The PDK used here is IHP SG13G2 with a modified .lib file: the timing, capacitance and power values were changed, while the .lef, .gds and wire RC files are unchanged. All results below are for the modified .lib, and differ from what the original PDK gives.

$ cat config.mk
export PLATFORM = ihp-sg13g2
export DESIGN_NAME = ppc_mailbox
export DESIGN_NICKNAME = d
export VERILOG_FILES = /design/src/rtl/ppc_mbox_pkg.sv /design/src/rtl/mbox_fifo.sv /design/src/rtl/ppc_mailbox.sv
export SDC_FILE = /design/constraint.sdc
export NUM_CORES = 1
export LEC_CHECK = 0
export BUFFER_PORTS_ARGS = -buffer_cell sg13g2_buf_2
export CAP_MARGIN = 20
export CORE_MARGIN = 24
export CORE_UTILIZATION = 50
export CTS_BUF_LIST = sg13g2_buf_8
export DETAILED_ROUTE_END_ITERATION = 6
export GPL_TIMING_DRIVEN = 0
export LIB_FILES = /design/modified/sg13g2_stdcell_typ_1p20V_25C.lib
export MAX_ROUTING_LAYER = Metal4
export PLACE_DENSITY_LB_ADDON = 0.25
export SKIP_LAST_GASP = 1
export SLEW_MARGIN = 0
export SYNTH_ARGS = -nofsm -noshare
export SYNTH_HDL_FRONTEND = slang
export SYNTH_SLANG_ARGS = --single-unit
$ cat constraint.sdc
create_clock -name clk -period 4.1 [get_ports clk]
set_clock_uncertainty 0.1 [all_clocks]
set_input_delay 0.82 -clock clk [delete_from_list [all_inputs] [get_ports clk]]
set_output_delay 0.82 -clock clk [all_outputs]
set_load 0.02 [all_outputs]
$ cat src/rtl/ppc_mbox_pkg.sv
// Shared register map and STATUS layout for the PPC mailbox.
// Latency: n/a (constants and types only).
// Backpressure: n/a.
package ppc_mbox_pkg;

  // Word offsets decoded from addr[2:0]; offsets 4-7 are reserved
  typedef enum logic [2:0] {
    REG_TXDATA = 3'd0,
    REG_RXDATA = 3'd1,
    REG_STATUS = 3'd2,
    REG_IRQ_EN = 3'd3
  } mbox_reg_e;

  // STATUS bit positions
  localparam int ST_TX_FULL    = 0;
  localparam int ST_TX_EMPTY   = 1;
  localparam int ST_RX_FULL    = 2;
  localparam int ST_RX_EMPTY   = 3;
  localparam int ST_TX_OVF     = 4;
  localparam int ST_RX_UDF     = 5;
  localparam int ST_TX_CNT_LSB = 8;
  localparam int ST_RX_CNT_LSB = 16;

endpackage

$ cat src/rtl/mbox_fifo.sv
// Circular FIFO with head-of-queue data exposed combinationally from storage.
// Latency: a pushed word is visible at the head the cycle after the push.
// Backpressure: push ignored while full at cycle start; pop ignored while empty.
module mbox_fifo #(
  parameter int DEPTH = 16,
  parameter int DW    = 32
) (
  input  logic                   clk,
  input  logic                   rst,
  input  logic                   push,
  input  logic [DW-1:0]          push_dat,
  input  logic                   pop,
  output logic [DW-1:0]          head_dat,
  output logic                   full,
  output logic                   empty,
  output logic [$clog2(DEPTH):0] count
);
  localparam int AW = $clog2(DEPTH);

  logic [DW-1:0] mem_q [DEPTH];
  logic [AW-1:0] wr_ptr_q, wr_ptr_d;
  logic [AW-1:0] rd_ptr_q, rd_ptr_d;
  logic [AW:0]   count_q, count_d;
  logic          push_ok, pop_ok;

  assign full     = (count_q == (AW+1)'(DEPTH));
  assign empty    = (count_q == '0);
  assign count    = count_q;
  assign head_dat = mem_q[rd_ptr_q];

  // Qualify requests against start-of-cycle state; pointers wrap modulo DEPTH
  always_comb begin
    push_ok  = push & ~full;
    pop_ok   = pop & ~empty;
    wr_ptr_d = push_ok ? wr_ptr_q + AW'(1) : wr_ptr_q;
    rd_ptr_d = pop_ok  ? rd_ptr_q + AW'(1) : rd_ptr_q;
    count_d  = count_q;
    case ({push_ok, pop_ok})
      2'b10:   count_d = count_q + (AW+1)'(1);
      2'b01:   count_d = count_q - (AW+1)'(1);
      default: count_d = count_q;
    endcase
  end

  // Storage is not reset; clearing the pointers discards its contents
  always_ff @(posedge clk) begin
    if (push_ok) mem_q[wr_ptr_q] <= push_dat;
  end

  // Pointer and occupancy registers
  always_ff @(posedge clk) begin
    if (rst) begin
      wr_ptr_q <= '0;
      rd_ptr_q <= '0;
      count_q  <= '0;
    end else begin
      wr_ptr_q <= wr_ptr_d;
      rd_ptr_q <= rd_ptr_d;
      count_q  <= count_d;
    end
  end

endmodule

$ cat src/rtl/ppc_mailbox.sv
// CPU-facing mailbox: TX FIFO drained by the peer, RX FIFO filled by the peer, STATUS/IRQ_EN regs.
// Latency: register reads return one cycle after re_i; irq_o follows rx_empty/IRQ_EN by one cycle.
// Backpressure: in_ready drops when RX is full, out_valid drops when TX is empty; interrupt logic only with PPC_MBOX_IRQ_EN.
module ppc_mailbox
  import ppc_mbox_pkg::*;
#(
  parameter int DEPTH = 16,
  parameter int DW    = 32
) (
  input  logic          clk,
  input  logic          rst,
  input  logic [21:0]   addr,
  input  logic          re_i,
  input  logic          we_i,
  input  logic [DW-1:0] wdata,
  output logic [DW-1:0] rdata,
  output logic          rdata_valid,
  input  logic          in_valid,
  input  logic [DW-1:0] in_data,
  output logic          in_ready,
  output logic          out_valid,
  output logic [DW-1:0] out_data,
  input  logic          out_ready,
  output logic          irq_o
);
  localparam int CW = $clog2(DEPTH) + 1;

  logic [2:0]    reg_off;
  logic          rd_act, tx_push, rx_pop, st_wr;
  logic          tx_full, tx_empty, rx_full, rx_empty;
  logic [CW-1:0] tx_count, rx_count;
  logic [DW-1:0] rx_head;
  logic [DW-1:0] status;

  logic          tx_ovf_q, tx_ovf_d;
  logic          rx_udf_q, rx_udf_d;
  logic          irq_en_q, irq_en_d;
  logic          irq_q, irq_d;
  logic [DW-1:0] rdata_q, rdata_d;
  logic          rdata_valid_q, rdata_valid_d;

  // Only the low three address bits select a register; the rest alias
  logic unused_addr_hi;
  assign unused_addr_hi = ^addr[21:3];

  // Bus decode: a write in the same cycle as a read wins and the read is dropped
  always_comb begin
    reg_off = addr[2:0];
    rd_act  = re_i & ~we_i;
    tx_push = we_i & (reg_off == REG_TXDATA);
    rx_pop  = rd_act & (reg_off == REG_RXDATA);
    st_wr   = we_i & (reg_off == REG_STATUS);
  end

  mbox_fifo #(.DEPTH(DEPTH), .DW(DW)) u_tx_fifo (
    .clk      (clk),
    .rst      (rst),
    .push     (tx_push),
    .push_dat (wdata),
    .pop      (out_ready),
    .head_dat (out_data),
    .full     (tx_full),
    .empty    (tx_empty),
    .count    (tx_count)
  );

  mbox_fifo #(.DEPTH(DEPTH), .DW(DW)) u_rx_fifo (
    .clk      (clk),
    .rst      (rst),
    .push     (in_valid),
    .push_dat (in_data),
    .pop      (rx_pop),
    .head_dat (rx_head),
    .full     (rx_full),
    .empty    (rx_empty),
    .count    (rx_count)
  );

  assign in_ready  = ~rx_full;
  assign out_valid = ~tx_empty;

  // STATUS word assembled from live FIFO state and sticky flags
  always_comb begin
    status                          = '0;
    status[ST_TX_FULL]              = tx_full;
    status[ST_TX_EMPTY]             = tx_empty;
    status[ST_RX_FULL]              = rx_full;
    status[ST_RX_EMPTY]             = rx_empty;
    status[ST_TX_OVF]               = tx_ovf_q;
    status[ST_RX_UDF]               = rx_udf_q;
    status[ST_TX_CNT_LSB +: CW]     = tx_count;
    status[ST_RX_CNT_LSB +: CW]     = rx_count;
  end

  // Next-state for sticky flags, interrupt enable and the read-data register
  always_comb begin
    tx_ovf_d      = tx_ovf_q;
    rx_udf_d      = rx_udf_q;
    irq_en_d      = irq_en_q;
    irq_d         = 1'b0;
    rdata_d       = rdata_q;
    rdata_valid_d = rd_act;

    if (tx_push && tx_full)        tx_ovf_d = 1'b1;
    if (st_wr && wdata[ST_TX_OVF]) tx_ovf_d = 1'b0;
    if (rx_pop && rx_empty)        rx_udf_d = 1'b1;
    if (st_wr && wdata[ST_RX_UDF]) rx_udf_d = 1'b0;

`ifdef PPC_MBOX_IRQ_EN
    if (we_i && (reg_off == REG_IRQ_EN)) irq_en_d = wdata[0];
    irq_d = irq_en_q & ~rx_empty;
`else
    irq_en_d = 1'b0;
`endif

    if (rd_act) begin
      rdata_d = '0;
      case (reg_off)
        REG_RXDATA: if (!rx_empty) rdata_d = rx_head;
        REG_STATUS: rdata_d = status;
        REG_IRQ_EN: rdata_d[0] = irq_en_q;
        default:    rdata_d = '0;
      endcase
    end
  end

  // Control registers; reset also kills a read issued in the reset cycle
  always_ff @(posedge clk) begin
    if (rst) begin
      tx_ovf_q      <= 1'b0;
      rx_udf_q      <= 1'b0;
      irq_en_q      <= 1'b0;
      irq_q         <= 1'b0;
      rdata_q       <= '0;
      rdata_valid_q <= 1'b0;
    end else begin
      tx_ovf_q      <= tx_ovf_d;
      rx_udf_q      <= rx_udf_d;
      irq_en_q      <= irq_en_d;
      irq_q         <= irq_d;
      rdata_q       <= rdata_d;
      rdata_valid_q <= rdata_valid_d;
    end
  end

  assign rdata       = rdata_q;
  assign rdata_valid = rdata_valid_q;
  assign irq_o       = irq_q;

endmodule

$ cat ihp-sg13g2_excerpts/config.mk
# Some lines of ihp-sg13g2/config.mk
# The design's config.mk overrides what is set with ?=.
export DONT_USE_CELLS += \
sg13g2_lgcp_1 \
sg13g2_sighold \
sg13g2_slgcp_1 \
sg13g2_dfrbp_2
export CORE_MARGIN ?= 17.5
export PLACE_DENSITY ?= 0.65
export MIN_ROUTING_LAYER    ?= Metal2
export MAX_ROUTING_LAYER    ?= Metal5
$ cat ihp-sg13g2_excerpts/tech.lef
# Some lines of ihp-sg13g2/lef/sg13g2_tech.lef
LAYER Metal1
  TYPE ROUTING ;
  DIRECTION HORIZONTAL ;
  PITCH 0.42 ;
  WIDTH 0.16 ;
END Metal1
LAYER Metal2
  TYPE ROUTING ;
  DIRECTION VERTICAL ;
  PITCH 0.48 ;
  WIDTH 0.20 ;
END Metal2
LAYER Metal3
  TYPE ROUTING ;
  DIRECTION HORIZONTAL ;
  PITCH 0.42 ;
  WIDTH 0.20 ;
END Metal3
LAYER Metal4
  TYPE ROUTING ;
  DIRECTION VERTICAL ;
  PITCH 0.48 ;
  WIDTH 0.20 ;
END Metal4
LAYER Metal5
  TYPE ROUTING ;
  DIRECTION HORIZONTAL ;
  PITCH 0.42 ;
  WIDTH 0.20 ;
END Metal5
# Some lines of ihp-sg13g2/lef/sg13g2_stdcell.lef
SITE CoreSite
  CLASS CORE ;
  SIZE 0.48 BY 3.78 ;
END CoreSite
$ cat ihp-sg13g2_excerpts/setRC.tcl
# Some lines of ihp-sg13g2/setRC.tcl
# Resistance in kohm and capacitance in pF, per um of wire. Final timing uses extracted values instead.
set_layer_rc -layer Metal2 -resistance 2.53519E-03 -capacitance 1.69121E-04
set_layer_rc -layer Metal3 -resistance 1.54329E-03 -capacitance 1.82832E-04
set_layer_rc -layer Metal4 -resistance 6.31424E-04 -capacitance 1.66454E-04
set_layer_rc -layer Metal5 -resistance 6.84051E-04 -capacitance 8.57431E-05
set_wire_rc -signal -resistance 2.07259E-03 -capacitance 1.73072E-04
set_wire_rc -clock -resistance 2.48603E-03 -capacitance 1.44812E-04
$ cat ihp-sg13g2_excerpts/modified/cells.lib
/* modified .lib (not the original values) */
/* Excerpt of the modified library that the flow read. Cells: for some kinds of gate, the type with
   the most total area after synthesis of run 1. It also covers part of the worst setup path after
   layout of run 1. Delay tables are given for some arcs of that path, cut to the rows and columns
   near its slews and loads. Where several tables fit an arc's edges, the slowest sets its delay;
   tables that set no delay on this path are left out. Further tables are examples, with their first
   few index points only. Everything else is left out. */
/* /design/modified/sg13g2_stdcell_typ_1p20V_25C.lib (modified) */
library (sg13g2_stdcell_typ_1p20V_25C) {
  delay_model : table_lookup;
  capacitive_load_unit (1,pf);
  leakage_power_unit : "1pW";
  time_unit : "1ns";
  voltage_unit : "1V";
  nom_voltage : 1.2;
  power_lut_template (POWER_7x7ds1) {
    variable_1 : input_transition_time;
    variable_2 : total_output_net_capacitance;
  }
  lu_table_template (TIMING_DELAY_7x7ds1) {
    variable_1 : input_net_transition;
    variable_2 : total_output_net_capacitance;
  }
  power_lut_template (passive_POWER_7x1ds1) {
    variable_1 : input_transition_time;
  }
  cell (sg13g2_a22oi_1) {
    area : 10.8486;
    cell_leakage_power : 62.4893;
    pin (Y) {
      direction : "output";
      function : "!((A1*A2)+(B1*B2))";
      max_capacitance : 0.3;
      timing () {
        related_pin : "A1";
        timing_sense : negative_unate;
        timing_type : combinational;
        cell_rise (TIMING_DELAY_7x7ds1) {
          index_1 ("0.0186, 0.0966, 0.174");
          index_2 ("0.001, 0.0234, 0.039");
          values ( \
            "0.0686756, 0.235648, 0.350191", \
            "0.104176, 0.277947, 0.392963", \
            "0.125286, 0.313155, 0.4292" \
          );
        }
      }
    }
    pin (A1) {
      direction : "input";
      capacitance : 0.00313465;
    }
    pin (A2) {
      direction : "input";
      capacitance : 0.00312665;
    }
    pin (B1) {
      direction : "input";
      capacitance : 0.00306825;
    }
    pin (B2) {
      direction : "input";
      capacitance : 0.00304554;
    }
  }
  cell (sg13g2_and2_1) {
    area : 9.072;
    cell_leakage_power : 79.8138;
    pin (X) {
      direction : "output";
      function : "(A*B)";
      max_capacitance : 0.3;
      timing () {
        related_pin : "A";
        timing_sense : positive_unate;
        timing_type : combinational;
        cell_rise (TIMING_DELAY_7x7ds1) {
          index_1 ("0.0186, 0.0966");
          index_2 ("0.001, 0.0234");
          values ( \
            "0.100109, 0.203974", \
            "0.148716, 0.25405" \
          );
        }
      }
    }
    pin (A) {
      direction : "input";
      capacitance : 0.00322905;
    }
    pin (B) {
      direction : "input";
      capacitance : 0.00322087;
    }
  }
  cell (sg13g2_buf_1) {
    area : 7.2576;
    cell_leakage_power : 80.5314;
    pin (X) {
      direction : "output";
      function : "A";
      max_capacitance : 0.3;
      timing () {
        related_pin : "A";
        timing_sense : positive_unate;
        timing_type : combinational;
        cell_rise (TIMING_DELAY_7x7ds1) {
          index_1 ("0.0186, 0.0966, 0.174, 0.3294");
          index_2 ("0.001, 0.0234, 0.039, 0.0648, 0.108, 0.18");
          values ( \
            "0.0596411, 0.138378, 0.190669, 0.276983, 0.421163, 0.661462", \
            "0.0995692, 0.179074, 0.23145, 0.317628, 0.462029, 0.702211", \
            "0.124546, 0.204935, 0.257212, 0.343535, 0.487742, 0.728288", \
            "0.15949, 0.243245, 0.295423, 0.381356, 0.525395, 0.765708" \
          );
        }
      }
      internal_power () {
        related_pin : "A";
        rise_power (POWER_7x7ds1) {
          index_1 ("0.0186, 0.0966, 0.174");
          index_2 ("0.001, 0.0234");
          values ( \
            "0.00485726, 0.00520576", \
            "0.00462659, 0.00491224", \
            "0.00465888, 0.00486843" \
          );
        }
      }
    }
    pin (A) {
      direction : "input";
      capacitance : 0.00217285;
    }
  }
  cell (sg13g2_buf_2) {
    area : 9.072;
    pin (X) {
      direction : "output";
      function : "A";
      max_capacitance : 0.6;
      timing () {
        related_pin : "A";
        timing_sense : positive_unate;
        timing_type : combinational;
        cell_fall (TIMING_DELAY_7x7ds1) {
          index_1 ("0.0966, 0.174");
          index_2 ("0.001, 0.0468, 0.078");
          values ( \
            "0.116794, 0.192179, 0.234446", \
            "0.145418, 0.223088, 0.26554" \
          );
        }
      }
    }
    pin (A) {
      direction : "input";
      capacitance : 0.00251449;
    }
  }
  cell (sg13g2_dfrbpq_1) {
    area : 48.9888;
    cell_leakage_power : 250.153;
    pin (Q) {
      direction : "output";
      function : "IQ";
      max_capacitance : 0.3;
      timing () {
        related_pin : "CLK";
        timing_sense : non_unate;
        timing_type : rising_edge;
        cell_rise (TIMING_DELAY_7x7ds1) {
          index_1 ("0.0186, 0.0966");
          index_2 ("0.001, 0.0234, 0.039");
          values ( \
            "0.154749, 0.21934, 0.262223", \
            "0.191944, 0.257105, 0.300103" \
          );
        }
      }
    }
    pin (CLK) {
      direction : "input";
      capacitance : 0.00310204;
      internal_power () {
        rise_power (passive_POWER_7x1ds1) {
          index_1 ("0.0186, 0.0966, 0.174");
          values ( \
            "0.00994212, 0.00959445, 0.00961821" \
          );
        }
      }
    }
    pin (D) {
      direction : "input";
      capacitance : 0.00158997;
    }
    pin (RESET_B) {
      direction : "input";
      capacitance : 0.00569706;
    }
    ff (IQ,IQN) {
      clear : "RESET_B'";
      clocked_on : "CLK";
      next_state : "D";
    }
  }
  cell (sg13g2_inv_1) {
    area : 5.4432;
    cell_leakage_power : 37.1719;
    pin (Y) {
      direction : "output";
      function : "!(A)";
      max_capacitance : 0.3;
      timing () {
        related_pin : "A";
        timing_sense : negative_unate;
        timing_type : combinational;
        cell_rise (TIMING_DELAY_7x7ds1) {
          index_1 ("0.0186, 0.0966");
          index_2 ("0.001, 0.0234");
          values ( \
            "0.0261172, 0.107819", \
            "0.0505884, 0.161771" \
          );
        }
      }
    }
    pin (A) {
      direction : "input";
      capacitance : 0.00272408;
    }
  }
  cell (sg13g2_mux2_1) {
    area : 18.144;
    cell_leakage_power : 165.047;
    pin (X) {
      direction : "output";
      function : "(!S*A0)+(S*A1)";
      max_capacitance : 0.3;
      internal_power () {
        related_pin : "S";
        rise_power (POWER_7x7ds1) {
          index_1 ("0.0186, 0.0966, 0.174");
          index_2 ("0.001, 0.0234");
          values ( \
            "0.00680758, 0.00709303", \
            "0.00673907, 0.00701005", \
            "0.00671567, 0.00693355" \
          );
        }
      }
    }
    pin (A0) {
      direction : "input";
      capacitance : 0.00283616;
    }
    pin (A1) {
      direction : "input";
      capacitance : 0.0029423;
    }
    pin (S) {
      direction : "input";
      capacitance : 0.00515132;
    }
  }
  cell (sg13g2_mux4_1) {
    area : 38.1024;
    pin (X) {
      direction : "output";
      function : "(A0*(!S0*!S1))+(A1*(S0*!S1))+(A2*(!S0*S1))+(A3*(S0*S1))";
      max_capacitance : 0.3;
      timing () {
        related_pin : "A3";
        timing_sense : positive_unate;
        timing_type : combinational;
        cell_fall (TIMING_DELAY_7x7ds1) {
          index_1 ("0.0186, 0.0966, 0.174");
          index_2 ("0.0234, 0.039");
          values ( \
            "0.245013, 0.283853", \
            "0.274541, 0.313631", \
            "0.299241, 0.338156" \
          );
        }
      }
      timing () {
        related_pin : "S0";
        timing_sense : negative_unate;
        timing_type : combinational;
        when : "(A2 * !A3 * S1)";
        cell_fall (TIMING_DELAY_7x7ds1) {
          index_1 ("0.6408, 1.263, 2.5074");
          index_2 ("0.001, 0.0234");
          values ( \
            "0.341798, 0.420166", \
            "0.419998, 0.498887", \
            "0.528744, 0.609317" \
          );
        }
      }
    }
    pin (A0) {
      direction : "input";
      capacitance : 0.00283805;
    }
    pin (A1) {
      direction : "input";
      capacitance : 0.00281493;
    }
    pin (A2) {
      direction : "input";
      capacitance : 0.00283667;
    }
    pin (A3) {
      direction : "input";
      capacitance : 0.00289967;
    }
    pin (S0) {
      direction : "input";
      capacitance : 0.00841376;
    }
    pin (S1) {
      direction : "input";
      capacitance : 0.00511841;
    }
  }
  cell (sg13g2_nand2b_1) {
    area : 9.072;
    cell_leakage_power : 74.5984;
    pin (Y) {
      direction : "output";
      function : "!(!A_N*B)";
      max_capacitance : 0.3;
      timing () {
        related_pin : "A_N";
        timing_sense : positive_unate;
        timing_type : combinational;
        cell_rise (TIMING_DELAY_7x7ds1) {
          index_1 ("0.0186, 0.0966");
          index_2 ("0.001, 0.0234, 0.039");
          values ( \
            "0.0588616, 0.132846, 0.182025", \
            "0.0965484, 0.171178, 0.220568" \
          );
        }
      }
    }
    pin (A_N) {
      direction : "input";
      capacitance : 0.00239913;
    }
    pin (B) {
      direction : "input";
      capacitance : 0.00323715;
    }
  }
  cell (sg13g2_nor2_1) {
    area : 7.2576;
    cell_leakage_power : 43.9495;
    pin (Y) {
      direction : "output";
      function : "!(A+B)";
      max_capacitance : 0.3;
      timing () {
        related_pin : "A";
        timing_sense : negative_unate;
        timing_type : combinational;
        cell_rise (TIMING_DELAY_7x7ds1) {
          index_1 ("0.0186, 0.0966");
          index_2 ("0.001, 0.0234, 0.039");
          values ( \
            "0.0662777, 0.273209, 0.41506", \
            "0.103665, 0.322383, 0.464711" \
          );
        }
      }
    }
    pin (A) {
      direction : "input";
      capacitance : 0.00346638;
    }
    pin (B) {
      direction : "input";
      capacitance : 0.00332773;
    }
  }
  cell (sg13g2_o21ai_1) {
    area : 9.072;
    cell_leakage_power : 69.652;
    pin (Y) {
      direction : "output";
      function : "!((A1+A2)*B1)";
      max_capacitance : 0.3;
      timing () {
        related_pin : "A1";
        timing_sense : negative_unate;
        timing_type : combinational;
        cell_rise (TIMING_DELAY_7x7ds1) {
          index_1 ("0.0186, 0.0966");
          index_2 ("0.001, 0.0234");
          values ( \
            "0.0888992, 0.297424", \
            "0.126813, 0.340523" \
          );
        }
      }
    }
    pin (A1) {
      direction : "input";
      capacitance : 0.00374242;
    }
    pin (A2) {
      direction : "input";
      capacitance : 0.00370807;
    }
    pin (B1) {
      direction : "input";
      capacitance : 0.00356269;
    }
  }
  cell (sg13g2_or2_1) {
    area : 9.072;
    cell_leakage_power : 73.5328;
    pin (X) {
      direction : "output";
      function : "(A+B)";
      max_capacitance : 0.3;
      timing () {
        related_pin : "A";
        timing_sense : positive_unate;
        timing_type : combinational;
        cell_rise (TIMING_DELAY_7x7ds1) {
          index_1 ("0.0186, 0.0966");
          index_2 ("0.001, 0.0234, 0.039");
          values ( \
            "0.074404, 0.16149, 0.218822", \
            "0.12346, 0.211237, 0.268638" \
          );
        }
      }
    }
    pin (A) {
      direction : "input";
      capacitance : 0.00219719;
    }
    pin (B) {
      direction : "input";
      capacitance : 0.00204444;
    }
  }
  cell (sg13g2_tiehi) {
    area : 7.2576;
    cell_leakage_power : 29.6137;
    pin (L_HI) {
      direction : "output";
      function : "1";
    }
  }
  cell (sg13g2_xor2_1) {
    area : 14.5152;
    cell_leakage_power : 96.1048;
    pin (X) {
      direction : "output";
      function : "(A^B)";
      max_capacitance : 0.3;
      timing () {
        related_pin : "A";
        timing_sense : non_unate;
        timing_type : combinational;
        cell_rise (TIMING_DELAY_7x7ds1) {
          index_1 ("0.0186, 0.0966");
          index_2 ("0.001, 0.0234");
          values ( \
            "0.0546154, 0.17732", \
            "0.0812258, 0.208103" \
          );
        }
      }
    }
    pin (A) {
      direction : "input";
      capacitance : 0.0052282;
    }
    pin (B) {
      direction : "input";
      capacitance : 0.00467341;
    }
  }
}
The following results are with the modified .lib, not the original.
# == After elaboration in Yosys (flattened, before gate mapping) ==
# Memory sizes are Yosys's and may differ from the RTL's. A register that Yosys moved wholly into a read port is not among the register bits.
# Cells that the tools add are included.
# W data, S select, Z words.
# classes
n_addsub,8
eq_ne,8
n_mux,13
bitwise_logic,13
reduce_logical,11
# ops
operator,n
$pmux W31 S2,1
$mux W32,1
$pmux W5 S2,2
$add A4 B1 Y4 const B,4
$mux W4,4
$add A5 B1 Y5 const B,2
$eq A5 B5 Y1 const B,2
$logic_not A5 Y1,2
$sub A5 B1 Y5 const B,2
$and A1 B1 Y1,8
$not A1 Y1,5
$eq A2 B1 Y1 const B,2
$eq A2 B2 Y1 const B,2
$logic_and A1 B1 Y1,4
$mux W1,4
$reduce_bool A2 Y1,2
$reduce_or A2 Y1,2
$eq A3 B1 Y1 const B,1
$eq A3 B2 Y1 const B,1
$logic_not A3 Y1,1
$pmux W1 S2,1
# totals
reg_bits,61
mem_bits_rw,1024
input_bits,92
output_inout_bits,68
n_memories,2
# memory_table
name,depth,width,rd,rd_clocked_by_memory_dff,wr,line,rtl
u_rx_fifo.mem_q,16,32,1,1,1,mbox_fifo.sv:20,logic [DW-1:0] mem_q [DEPTH];
u_tx_fifo.mem_q,16,32,1,1,1,mbox_fifo.sv:20,

# == Longest topological paths before layout ==
# Gate-level depths: netlist of run 1.
# logic_depth
depth_word,6
mapped_depth,11

# == Modules after synthesis ==
# A second synthesis of run 1 with hierarchy kept.
# hier_totals
hier_cells,3287
area_unflattened_um2,92650.5
# modules_own_cells
module,instances,cells_per_inst,area_per_inst_um2,seq_area_each_um2
mbox_fifo at u_tx_fifo,1,1560,44905.8,25915.1
mbox_fifo at u_rx_fifo,1,1559,44849.5,25915.1
ppc_mailbox,1,168,2895.2,1714.6

# == Least setup slack after synthesis of run 1 ==
# No wires, ideal clock.
# synth_timing
kind,input to register
start,input port addr[1]
end,memory u_tx_fifo.mem_q[2][11]
setup_ns,0.117
arrival_time_ns,2.203
required_time_ns,3.883
setup_slack_ns,1.681
path_stages,10
n_path_buf,6
cell_sequence,buf_2 > nor4_2 > buf_2 > and2_1 > buf_8 > buf_8 > nand3_1 > buf_8 > buf_8 > mux2_1
# synth_between
elab_chain_cells,5
# synth_rtl
element,line,rtl
start: declaration,ppc_mailbox.sv:12,"input logic [21:0] addr,"
$logic_not A3 Y1,ppc_mailbox.sv:50,tx_push = we_i & (reg_off == REG_TXDATA);
$and A1 B1 Y1,ppc_mailbox.sv:50,
$and A1 B1 Y1,mbox_fifo.sv:33,push_ok = push & ~full;
$mux W1,mbox_fifo.sv:47,if (push_ok) mem_q[wr_ptr_q] <= push_dat;
$mux W1 (not written as such),mbox_fifo.sv:47,
end: declaration,mbox_fifo.sv:20,
# Every way passes these cells.

# == Cells and area after synthesis of run 1, for the excerpt's cell types ==
# synth_cells_by_type
cell_type,n,total_area_um2
dfrbpq_1,1093,53544.8
mux2_1,1044,18942.3
mux4_1,224,8534.9
buf_1,249,1807.1
o21ai_1,167,1515.0
nand2b_1,136,1233.8
a22oi_1,52,564.1
buf_2,43,390.1
nor2_1,40,290.3
xor2_1,12,174.2
or2_1,11,99.8
and2_1,9,81.6
inv_1,12,65.3
tiehi,1,7.3
other types (24),366,5401.5
total,3459,92652.2

# == Worst setup path after layout of run 1, arc by arc ==
# With extracted wires. A load is pins plus wire; the timer also models wire resistance, so a delay can differ from the table's value at that load.
# layout_path_start
kind,register to output
launch_clock_arrival_ns,0.5698
# layout_arcs
cell_type,arc,edges,input_wire_delay_ns,input_slew_ns,fanout,load_cap_pF,cell_delay_ns
dfrbpq_1,CLK -> Q,rise -> rise,0.0000,0.0388,1,0.0026,0.1690
buf_1,A -> X,rise -> rise,0.0000,0.0226,5,0.0349,0.1784
buf_1,A -> X,rise -> rise,0.0008,0.1770,7,0.0237,0.2066
buf_1,A -> X,rise -> rise,0.0003,0.1243,3,0.0561,0.2972
buf_1,A -> X,rise -> rise,0.0002,0.2793,8,0.1473,0.6420
mux4_1,S0 -> X,rise -> fall,0.0003,0.7188,1,0.0107,0.3854
mux4_1,A3 -> X,fall -> fall,0.0002,0.0729,1,0.0269,0.2736
buf_2,A -> X,fall -> fall,0.0013,0.1129,1,0.0251,0.1625
# layout_path_end
arrival_time_ns,2.8880
required_time_ns,3.1800
setup_slack_ns,0.2920

The following results are with the modified .lib, not the original.
==> results of run 1 <==
## layer usage
layer   wire length [microns]  track usage, %  vias up
Metal3                  85100            17.2      693
Metal5                      0               -        -
Metal4                   7450           0.741        0
Metal2                 105000            27.1    14900
Metal1                      -               -    15900
## how the worst min path moves through the flow
stage / slack (ns) / endpoint
floorplan: 0.19 / u_rx_fifo.mem_q[11][10]
CTS: 0.22 / u_rx_fifo.mem_q[11][12]
detailed placement: 0.20 / u_rx_fifo.mem_q[15][5]
global route: 0.22 / u_tx_fifo.mem_q[4][28]
finish: 0.21 / u_rx_fifo.mem_q[7][23]
global placement: 0.20 / u_rx_fifo.mem_q[15][2]
## per-stage QoR
stage / cell area [sq um] / utilization, % / setup slack (ns) / total power [mW] / hold slack [ns]
6_report: 108000 / 58.7 / 0.292 / 22.1 / 0.213
5_1_grt: 108000 / 58.7 / 0.0718 / 22.8 / 0.219
4_1_cts: 108000 / 58.7 / 0.00308 / 22.2 / 0.216
3_5_place_dp: 103000 / 56.2 / 0.381 / 16.4 / 0.203
3_3_place_gp: 101000 / 55.1 / 0.710 / 16.3 / 0.202
2_1_floorplan: 101000 / - / 1.68 / 15.7 / 0.193
## cells in the final DEF, fill, tap and decap left out, types with 2 or more instances in the layout
master           count
sg13g2_buf_8       265
sg13g2_nand4_1      11
sg13g2_dfrbpq_1   1093
sg13g2_buf_16       14
sg13g2_and2_1        9
sg13g2_xnor2_1       7
sg13g2_a22oi_1      52
sg13g2_a21oi_1      33
sg13g2_nand3b_1      2
sg13g2_a221oi_1     34
sg13g2_buf_2       118
sg13g2_buf_4        42
sg13g2_nor2b_1      27
sg13g2_nor4_2        3
sg13g2_buf_1       516
sg13g2_o21ai_1     167
sg13g2_mux2_2        2
sg13g2_inv_1        15
sg13g2_and3_2        2
sg13g2_a21o_1        4
sg13g2_mux2_1     1044
sg13g2_mux4_1      224
sg13g2_nand2b_1    136
sg13g2_nor3_2        2
sg13g2_tiehi      1093
sg13g2_nor4_1        2
sg13g2_nand3_1      75
sg13g2_xor2_1       12
sg13g2_and3_1        2
sg13g2_nand2_1      22
sg13g2_nor3_1        7
sg13g2_or2_1        11
sg13g2_nor2_1       40
## where the power goes
| group | switching (mW) | total (mW) | internal (mW) |
|---|---|---|---|
| sequential | 0.235 | 14.0 | 13.8 |
| combinational | 1.18 | 2.29 | 1.11 |
| clock | 2.89 | 5.87 | 2.98 |
| total | 4.30 | 22.1 | 17.8 |
## what timing repair did
action / CTS / global route
gates cloned: 0 / 0
resized for setup: 3 / 2
setup endpoints to repair: 13 / 9
## area by class of cell
class | count | area (sq um)
antenna | 1 | 5.44
inverter | 13 | 72.6
fill | 8886 | 75900
timing repair buffer | 342 | 2620
clock inverter | 3 | 16.3
buffer | 418 | 5090
sequential | 1093 | 53500
tie | 1094 | 7940
clock buffer | 195 | 4600
multi-input combinational | 1933 | 33900
## sequential cells by signal, indices dropped and copies added (netlist names), 4 cells and up, named ones only
signal,cells
u_rx_fifo.mem_q,512
u_rx_fifo.wr_ptr_q,4
rdata,32
u_tx_fifo.wr_ptr_q,4
u_rx_fifo.count,5
u_rx_fifo.rd_ptr_q,4
u_tx_fifo.count,5
u_tx_fifo.mem_q,512
u_tx_fifo.rd_ptr_q,4
## cells by family after synthesis
| kind of cell | count (synthesis) |
|---|---|
| and+or+nand+nor | 353 |
| DFF | 1093 |
| other | 2 |
| xor gates and xnor gates | 19 |
| muxes | 1270 |
| buffers and inverters | 431 |
| AOI/OAI and AO/OA | 291 |
## critical path, stage by stage (launching register included)
cell and delay, ns:
sg13g2_dfrbpq_1 0.17, sg13g2_buf_1 0.18, sg13g2_buf_1 0.21, sg13g2_buf_1 0.30, sg13g2_buf_1 0.64, sg13g2_mux4_1 0.39, sg13g2_mux4_1 0.27, sg13g2_buf_2 0.16
==> run summary, run 1 <==
The number of max-slew violations in the final report came out at 0. The clock transition at the register clock pins on the worst setup and hold paths after CTS is 0.04 ns. The endpoint identified for the worst register-to-register timing path is u_rx_fifo.mem_q[4][14]. The largest net degree at the start of global routing came out at 17. The critical path data required time came out at 3.18 ns. The first global-routing pass estimated 283 mm of wire. The CTS tree is done. The class of the most critical hold timing path is reg2reg. The clock tree buffer depth came out at 4.

The number of endpoints with negative hold slack in the final report came out at 0. The total of flip-flops plus latches after synthesis is 1093. The height of the die is 478 microns. After floorplanning, the core was sized to cover 184000 sq um. The number of distinct library cells after synthesis is 38. The post-synthesis cell area is 92700 sq um. The flip-flop cell with the highest count after synthesis is sg13g2_dfrbpq_1.

The cell count of the worst hold path came out at 1. IR analysis of the VDD net gives a maximum drop of 2980 uV. The final instance count without filler cells is 5092.

The post-detailed-route count of antenna-violating nets came out at 0. The wire-length estimate of the detail-placed layout is 153 mm. In this run the tightest slew margin relative to its limit is 70.1%. Setup repair after global routing left no endpoint under its margin. In this run, the number of DRC markers left after iteration 0 of detailed routing was 1718. The number of tap instances came out at 0. The share of synthesized area occupied by flip-flops and latches came out at 57.8%. The detailed-route via count is 31500. The count of yosys warnings during synthesis is 1. The setup check on the worst reg-to-reg path leaves a slack of 1.03 ns. The transition time at the pin with the least slew margin is 0.749 ns. In this run the number of H-tree levels came out at 5. The max-fanout violation count is 1. The die width came out at 478 microns. Sorting the synthesized cells by area gives the leading types as sg13g2_dfrbpq_1, sg13g2_mux2_1, sg13g2_mux4_1. Dividing the detail-routed via count by the number of cells gives 6.19. In this run the static leakage power is 2880 nW. The DRC violations left came out at 0. The simple-gate share of the synthesized area is 3.45%. The run finished, with violations left. The clock sink count came out at 1093. The placer congestion estimate is 0.591. The hold buffer count at CTS came out at 0. The overall die area came out at 229000 sq um. By area, the combinational part of the netlist is dominated by multiplexers. Following the worst setup path forward leads to its endpoint at out_data[25]. The tree is rooted in a sg13g2_buf_8. Port buffering added 70 buffers.

The total number of nets in the final design is 5173. The share of cells above drive strength 1 came out at 8.84%. The number of standard cells after synthesis is 3459. The row count came out at 113. The I/O pin total is 160. The initial antenna violation count is 1. The final critical-path required period came out at 3.81 ns. The cell type with the largest total area after synthesis is sg13g2_dfrbpq_1. Measured in cells, the most critical reg-to-reg path has a length of 11. The arrival time at the worst endpoint is 2.89 ns. The number of violations of the max-capacitance limit is 0. The length of the first detailed-routing pass in iterations is 7. The proportion of synthesized area in mux cells came out at 29.7%. TritonCTS created 186 clock buffers. By startpoint and endpoint, the worst setup path is classified as reg2out. For this run, the total global-route usage over all layers was measured as 15.2%. Adding up every negative setup slack in the final design gives 0 ns. The startpoint of the lowest-slack register-to-register path is u_rx_fifo.count[0]. The area growth from synthesis to layout is 16.4%. The post-CTS setup buffer count came out at 0.

The commonest cells after synthesis are sg13g2_dfrbpq_1, sg13g2_mux2_1, sg13g2_buf_1. Along the worst path, the maximum fanout reaches 8. The part of the cycle the worst path needs is 92.9%. The synthesized netlist devotes 3.17% of its cell area to compound gates. The worst setup path is launched from a flop.

After detailed placement, the design holds a cell count of 4893. The startpoint of the worst hold path is u_rx_fifo.mem_q[7][23]. Clock latency on the worst-skew pair, taken at its later pin, is 0.57 ns. The number of global-route vias before repair is 33700. The checks that failed: max-fanout violations. The global route total overflow came out at 0. The number of setup violations in the final report came out at 0.

The initial core utilization came out at 50.4%. The maximum clock frequency came out at 263 MHz. The sum of routed wire length over all layers is 198 mm. The xor and xnor area share after synthesis came out at 0.298%.

The post-synthesis area per instance came out at 26.8 sq um. Dividing total power by cell area gives a power density of 205 nW/um^2. The routed wirelength normalized by instance count came out at 38.9 microns.

STA classifies the critical path endpoint as an output pin. Among all cell types in the netlist, the one instantiated most often is sg13g2_dfrbpq_1. Summed over its instances, the top area cell type makes up 57.8% of the synthesized netlist area.
Note: power is estimated with default switching activity, not from simulation.
==> run 2: changes to the inputs <==
--- a/config.mk
+++ b/config.mk
@@ -5,6 +5,7 @@
 export SDC_FILE = /design/constraint.sdc
 export NUM_CORES = 1
 export LEC_CHECK = 0
+export ABC_AREA = 1
 export BUFFER_PORTS_ARGS = -buffer_cell sg13g2_buf_2
 export CAP_MARGIN = 20
 export CORE_MARGIN = 24
The following results are with the modified .lib, not the original.
==> run 2 against run 1 <==
Net effect:
- the run still ends with max-fanout violations unresolved
- fmax decreased by 5.7%
- cell area increased by 7.0%
- area after synthesis increased by 5.5%
- core utilization increased by 0.85 points
- die area increased by 4.9%
- register-to-register slack got worse by 0.33 ns
- sequential share of layout area decreased by 3.3 points
- critical path type unchanged
==> run summary, run 2 <==
The maximum clock frequency is 248 MHz. Leaving out fill and tap cells, the most frequent cell in the layout is sg13g2_o21ai_1. Leaving out fill and tap cells, the most frequent cells in the layout are sg13g2_o21ai_1, sg13g2_nand2_1, sg13g2_dfrbpq_1, sg13g2_tiehi, sg13g2_buf_1.

The global route total overflow is 0. The core box area is 194000 sq um. The sum of routed wire length over all layers is 305 mm. The height of the die is 490 microns. The final reports fail on max-fanout violations. Detailed routing inserted a total of 52000 vias. The min-delay analysis places its worst path in the category reg2reg. The worst IR drop on VDD came out at 6600 uV. The number of endpoints with negative hold slack in the final report came out at 0.

In this run the most critical hold path is launched from u_tx_fifo.rd_ptr_q[3]. For this run, the number of Yosys warnings is 1. Setup slack on the critical path of the routed design comes to 0.0597 ns.

The number of global-route vias before repair came out at 48800. The final critical-path required period came out at 4.04 ns. In the routed layout, each cell is associated on average with a via count of 6.48. The first detailed-routing pass took 5 iterations. The number of tap instances came out at 0. In this run, synthesis produced a sequential element count of 1093. The part of the cycle the worst path needs came out at 98.5%.

The max-fanout violation count came to 1. The clock tree buffer depth is 4. At the pin with the least slew margin, the transition time is 0.706 ns. The maximum level of the CTS H-tree came out at 5. Summing all flip-flop and latch instances after layout gives 53500 sq um.

STA puts the critical path data arrival time at 3.12 ns. Overall power consumption after layout is estimated at 23.2 mW. A synthesized cell averages 16.0 sq um. The power density normalized to cell area is 201 nW/um^2.

The clock transition at the register clock pins on the worst setup and hold paths after CTS is 0.04 ns. The biggest area contributor in the post-synthesis netlist is sg13g2_dfrbpq_1. In this run the count of I/O pins placed on the die edge is 160. By instance count, the leading cell after synthesis is sg13g2_o21ai_1. The placed wire-length estimate after detailed placement came out at 246 mm.

Setup repair after global routing could not meet its margin everywhere. The initial DRC count came out at 5486. The die width is 490 microns.

The clock buffer count from CTS came out at 186. The overall die area came out at 240000 sq um. The most used flip-flop cell after synthesis is sg13g2_dfrbpq_1.

The worst setup path is of the reg2out kind. The share of the synthesized area in the top cell type is 54.8%. The leakage power total is 2880 nW. The number of standard cells after synthesis came out at 6092.

The number of max-slew violations in the final report is 0. The initial core utilization is 50.4%. Measured against its own limit, the worst slew margin works out to 71.9%. In the synthesized netlist, the cells that appear most often are sg13g2_o21ai_1, sg13g2_nand2_1, sg13g2_dfrbpq_1. The multi-input combinational cells in the finished layout cover a total of 33300 sq um.

STA classifies the critical path endpoint as an output pin. The placer congestion estimate is 0.614. The number of input and output port buffers inserted came out at 137. Entering global routing, the biggest net connects 17 pins.

The global router's overall resource usage came out at 21.9%. Of the cells placed in the final design, the portion with a size suffix greater than 1 is 11.1%. For this run, design rule violations remaining after detail routing come to 0. The run finished, with violations left.

Once placement completed, the tool counted placed cells totaling 7824. The initial antenna violation count came to 1. The worst setup path is launched from a flop.

The share of synthesized area occupied by flip-flops and latches came out at 54.8%. The post-CTS setup buffer count is 0. Sorting the synthesized cells by area gives the leading types as sg13g2_dfrbpq_1, sg13g2_o21ai_1, sg13g2_nand2_1. The count of fill cells added during filler insertion is 10500. The antenna diode count is 0. The area growth from synthesis to final layout is 18.1%. The tree is rooted in a sg13g2_buf_8. Of all nets on the critical path, the largest fanout is 8.

The clock sink count is 1093. In this run, distinct cell masters in the synthesized netlist total 30. The number of violations of the max-capacitance limit is 0. The row count came out at 116. The total number of nets in the final design came out at 8104. TritonCTS built the clock tree. The first global-routing pass estimated 423 mm of wire.

The core utilization of the finished layout came out at 59.5%. The post-placement setup slack came out at 0.204 ns. Data on the critical path is required at its endpoint by 3.18 ns. The final instance count without filler cells is 8020. In this run the remaining antenna-violating nets after routing total 0.

The post-synthesis cell area came out at 97700 sq um. Setup violations remaining at the end of the flow were counted as 0. The routed wirelength normalized by instance count came out at 38.0 microns. The latest clock arrival within the worst-skew pair is 0.58 ns.
## run 2: cell types whose count changed after synthesis, moves of 224 or more
cell            before   now
sg13g2_inv_1        12   573
sg13g2_mux2_1     1044     4
sg13g2_nand3_1      75   448
sg13g2_a21oi_1      33   490
sg13g2_nand2_1      22  1133
sg13g2_mux4_1      224     0
sg13g2_o21ai_1     167  1567
## run 2: per-layer routing
metal | vias to the layer above | wire length (microns) | GRT usage [%]
Metal4 | 0 | 35800 | 1.81
Metal5 | - | 0 | -
Metal3 | 3497 | 129000 | 24.3
Metal1 | 23800 | - | -
Metal2 | 24700 | 139000 | 38.9
## run 2: final timing paths
| path | to | slack, ns | depth (start not counted) |
|---|---|---|---|
| setup / recovery | out_data[22] | 0.06 | 10 |
| hold / removal | u_tx_fifo.rd_ptr_q[3] | 0.21 | 1 |
| setup reg to reg | rdata[0] | 0.70 | 12 |
| hold reg to reg | u_tx_fifo.rd_ptr_q[3] | 0.21 | 1 |
## run 2: report_power, final
group          total, mW  internal (mW)  switching (mW)
clock network       5.99           2.98            3.01
registers           14.0           13.7           0.239
logic               3.24          0.916            2.33
## run 2: cell families (layout without fill, tap and decap cells)
kind of cell              Yosys count  count (layout)  share of synthesized area [%]
AOI/OAI and AO/OA                2063            2063                           19.2
and+or+nand+nor                  1784            1784                           14.7
buffers and inverters            1139            1975                           11.1
DFF                              1093            1093                           54.8
xor gates and xnor gates            7               7                          0.104
muxes                               4               4                         0.0743
other                               2            1094                         0.0149
## run 2: critical path: stages (launching register included)
cell and delay (ns):
sg13g2_dfrbpq_1 0.17, sg13g2_buf_2 0.19, sg13g2_buf_2 0.24, sg13g2_buf_2 0.20
sg13g2_buf_1 0.27, sg13g2_buf_1 0.49, sg13g2_o21ai_1 0.21, sg13g2_nand3_1 0.13
sg13g2_nand3_1 0.24, sg13g2_nand2_1 0.21, sg13g2_buf_2 0.18
## run 2: what timing repair did
item	4_1_cts	5_1_grt
setup endpoints to repair	29	29
endpoints found under the hold margin	0	0
gates resized for setup	47	43
hold buffers	0	0
pin swaps	1	4
## run 2: layout make-up
class	count	area share [%]
Clock buffer	195	3.99
Multi-Input combinational cell	3858	28.8
Inverter	601	2.91
Tie cell	1094	6.88
Sequential cell	1093	46.4
Timing Repair Buffer	640	4.44
Buffer	538	6.55
Clock inverter	1	0.00943
## run 2: metrics by stage
step	instance area (sq um)	hold slack (ns)	setup TNS (ns)
2_1_floorplan	106000	0.177	0
3_3_place_gp	107000	0.195	0
3_5_place_dp	111000	0.201	0
4_1_cts	115000	0.212	-0.00227
5_1_grt	115000	0.228	-0.0974
6_report	115000	0.206	0
==> run 3: changes to the inputs <==
--- a/config.mk
+++ b/config.mk
@@ -7,7 +7,7 @@
 export LEC_CHECK = 0
 export ABC_AREA = 1
 export BUFFER_PORTS_ARGS = -buffer_cell sg13g2_buf_2
-export CAP_MARGIN = 20
+export CAP_MARGIN = 15
 export CORE_MARGIN = 24
 export CORE_UTILIZATION = 50
 export CTS_BUF_LIST = sg13g2_buf_8
==> constraint.sdc (replaced) <==
create_clock -name clk -period 4.4 [get_ports clk]
set_clock_uncertainty 0.1 [all_clocks]
set_input_delay 0 -clock clk [delete_from_list [all_inputs] [get_ports clk]]
set_output_delay 0 -clock clk [all_outputs]
set_load 0.02 [all_outputs]
The following results are with the modified .lib, not the original.
==> run 3 against run 2 <==
Net effect:
- the run still ends with max-fanout violations unresolved
- non-clock buffer count up 77
- clock-buffer cell count did not move
- flip-flop and latch count unchanged
- via count grew 0.93%
- first-iteration DRC count is 1.6% higher
- worst hold slack lost 0.050 ns
- sequential share of layout area down 0.40 points
- setup slack improved by 0.48 ns
- core utilization up 0.51 points
- register-to-register slack better by 0.31 ns
- largest cell class unchanged
==> run summary, run 3 (synthesized netlist as in run 2, its figures left out) <==
The number of violations of the max-capacitance limit is 0. The die covers 240000 sq um. The class of the most critical hold timing path is in2reg. The endpoint identified for the worst register-to-register timing path is rdata[23].

The worst setup path is captured at an output pin. The design area is 116000 sq um. Dividing the detail-routed wire length by the instance count gives 37.7 microns. During tapcell insertion the tool placed 0 well taps. The initial DRC count is 5575. The number of endpoints with negative hold slack in the final report came out at 0.

Measured along the x axis, the die boundary spans 490 microns. Global routing used 21.9% of the available tracks. The first-pass GRT wire length came out at 425 mm.

The critical path ends at out_data[22]. The cell type with the highest occurrence count on the critical path is sg13g2_buf_2. The number of setup violations in the final report came out at 0. The part of the cycle the worst path needs is 87.7%. CTS saw 1093 sinks. Walking the worst path, the cells encountered are buf_2 -> inv_1 -> buf_2 -> buf_1 -> buf_2 -> buf_1 -> buf_2 -> buf_1 -> o21ai_1 -> nand3_1 -> nand3_1 -> nand2_1 -> buf_2. The wire length the detailed router placed on Metal2 is 140 mm. The tree is rooted in a sg13g2_buf_8.

The library cell used most frequently in the layout, excluding fill and tap cells, is sg13g2_o21ai_1. The wire length on Metal4 came out at 36.2 mm. Entering global routing, the biggest net connects 17 pins. Based on the critical path, the design can be clocked at up to 259 MHz.

The initial core utilization is 50.4%. The max-fanout violation count was 1. The worst IR drop on VDD came out at 6020 uV. The number of global-route vias before repair was 49200.

The initial antenna violation count came out at 1. The placer congestion estimate is 0.614. The Metal2 track demand over resource in global routing is 39.1%. The leakage power total came out at 2860 nW. The worst stage delay on the critical path is 0.47 ns. 0 antenna diodes ended up in the layout. The latest clock arrival within the worst-skew pair came out at 0.58 ns. The detail-routed via count per cell came out at 6.48. The die is 490 microns tall. The worst-case register-to-register setup slack came out at 1.01 ns.

The layer flagged by global routing as most heavily used is Metal2. The detailed-route via count is 52500. The placed wire-length estimate after detailed placement came out at 246 mm.

The final instance count without filler cells came out at 8097. TritonCTS built the clock tree. The checks that failed: max-fanout violations.

The minimum hold slack came out at 0.156 ns. In this run the tool buffered the top-level ports with 137 buffer cells. Counting tap cells, the placed design contains a total of 7824 instances.

The total number of nets in the final design is 8181. The slowest stage of the critical path is the sg13g2_buf_1 cell. The row count came out at 116. For this design the top-level I/O count stands at 160. The H-tree generated during clock tree synthesis spans 5 levels.

The setup path with the least slack is of type reg2out. The sum of routed wire length over all layers is 306 mm. The core region is 194000 sq um. The transition time at the pin with the least slew margin came out at 0.710 ns. The post-detailed-route count of antenna-violating nets is 0. For the worst setup path, the data arrival time is 3.76 ns. The placed instances occupy a cell area of 111000 sq um. The clock transition at the register clock pins on the worst setup and hold paths after CTS came out at 0.04 ns. The number of max-slew violations in the final report came out at 0.

The share of cells above drive strength 1 came out at 10.2%. The critical path data required time is 4.30 ns. The area growth from synthesis to final layout is 19.1%. The Metal3 track demand over resource came out at 24.3%. Measured in cells, the most critical reg-to-reg path has a length of 13. Setup repair after global routing left no endpoint under its margin. The global-route track usage on Metal4 came out at 1.83%. The top cell types in the final layout, fill and taps aside, are sg13g2_o21ai_1, sg13g2_nand2_1, sg13g2_dfrbpq_1, sg13g2_tiehi, sg13g2_buf_1. The length of the first detailed-routing pass in iterations is 6.

The power density normalized to cell area is 186 nW/um^2. Global routing finished with a remaining overflow of 0. The kind of cell with the highest combined delay along the critical path is buffers and inverters. The amount of wire on Metal3 after detailed routing came out at 130 mm. The clock buffer count from CTS is 186. The DRC violations left is 0. The critical-path maximum fanout is 8. The final critical-path required period is 3.86 ns. The path length in cells of the critical path is 13. The clock tree buffer depth is 4.

The number of cells upsized or downsized after cts is 0. The setup TNS came out at 0 ns. Together, buffers and inverters on the worst path number 9. The run finished, with violations left.

The worst setup path is launched from a flop. The worst max-slew margin expressed relative to the limit is 71.7%.
==> run 3: final cells by class <==
type	count	area, sq um
buffer	538	7540
timing repair buffer	717	6150
sequential	1093	53500
tie	1094	7940
fill	10400	77400
clock buffer	195	4600
inverter	601	3360
multi-input combinational	3858	33300
clock inverter	1	10.9
==> run 3: metrics by stage <==
stage / utilization [%] / power [mW] / worst slack (ns)
after floorplan: - / 14.7 / 2.66
after global placement: 55.1 / 15.8 / 1.62
after detailed placement: 57.0 / 16.1 / 1.13
after CTS: 60.0 / 21.5 / 0.630
after global routing: 60.1 / 22.2 / 0.384
final: 60.1 / 21.6 / 0.543
==> run 3: power by group <==
part / internal, mW / switching (mW)
Combinational: 0.848 / 2.18
Clock: 2.78 / 2.81
Sequential: 12.8 / 0.224
Total: 16.4 / 5.21
==> run 3: how the worst min path moves through the flow <==
stage,startpoint,endpoint,slack (ns),depth (start not counted)
floorplan,rdata_valid,rdata_valid,0.09,0
global placement,rdata_valid,rdata_valid,0.16,1
detailed placement,rdata_valid,rdata_valid,0.16,1
CTS,rst,u_rx_fifo.count[0],0.0008,4
global route,in_data[19],u_rx_fifo.mem_q[15][19],0.09,4
finish,in_data[17],u_rx_fifo.mem_q[13][17],0.16,4
==> run 3: timing repair <==
item                                   CTS  global route
hold buffers                            76             1
setup buffers                            0             0
endpoints found under the hold margin  536             2
==> run 3: tightest hold or removal path, cell delays in order <==
cell and delay, ns:
sg13g2_dlygate4sd3_1 0.41, sg13g2_buf_2 0.08, sg13g2_inv_1 0.13, sg13g2_o21ai_1 0.15
==> run 3: metal layers <==
layer	part of all wire (%)	up-vias
Metal4	12	0
Metal2	46	24900
Metal1	-	23900
Metal5	0	-
Metal3	42	3642
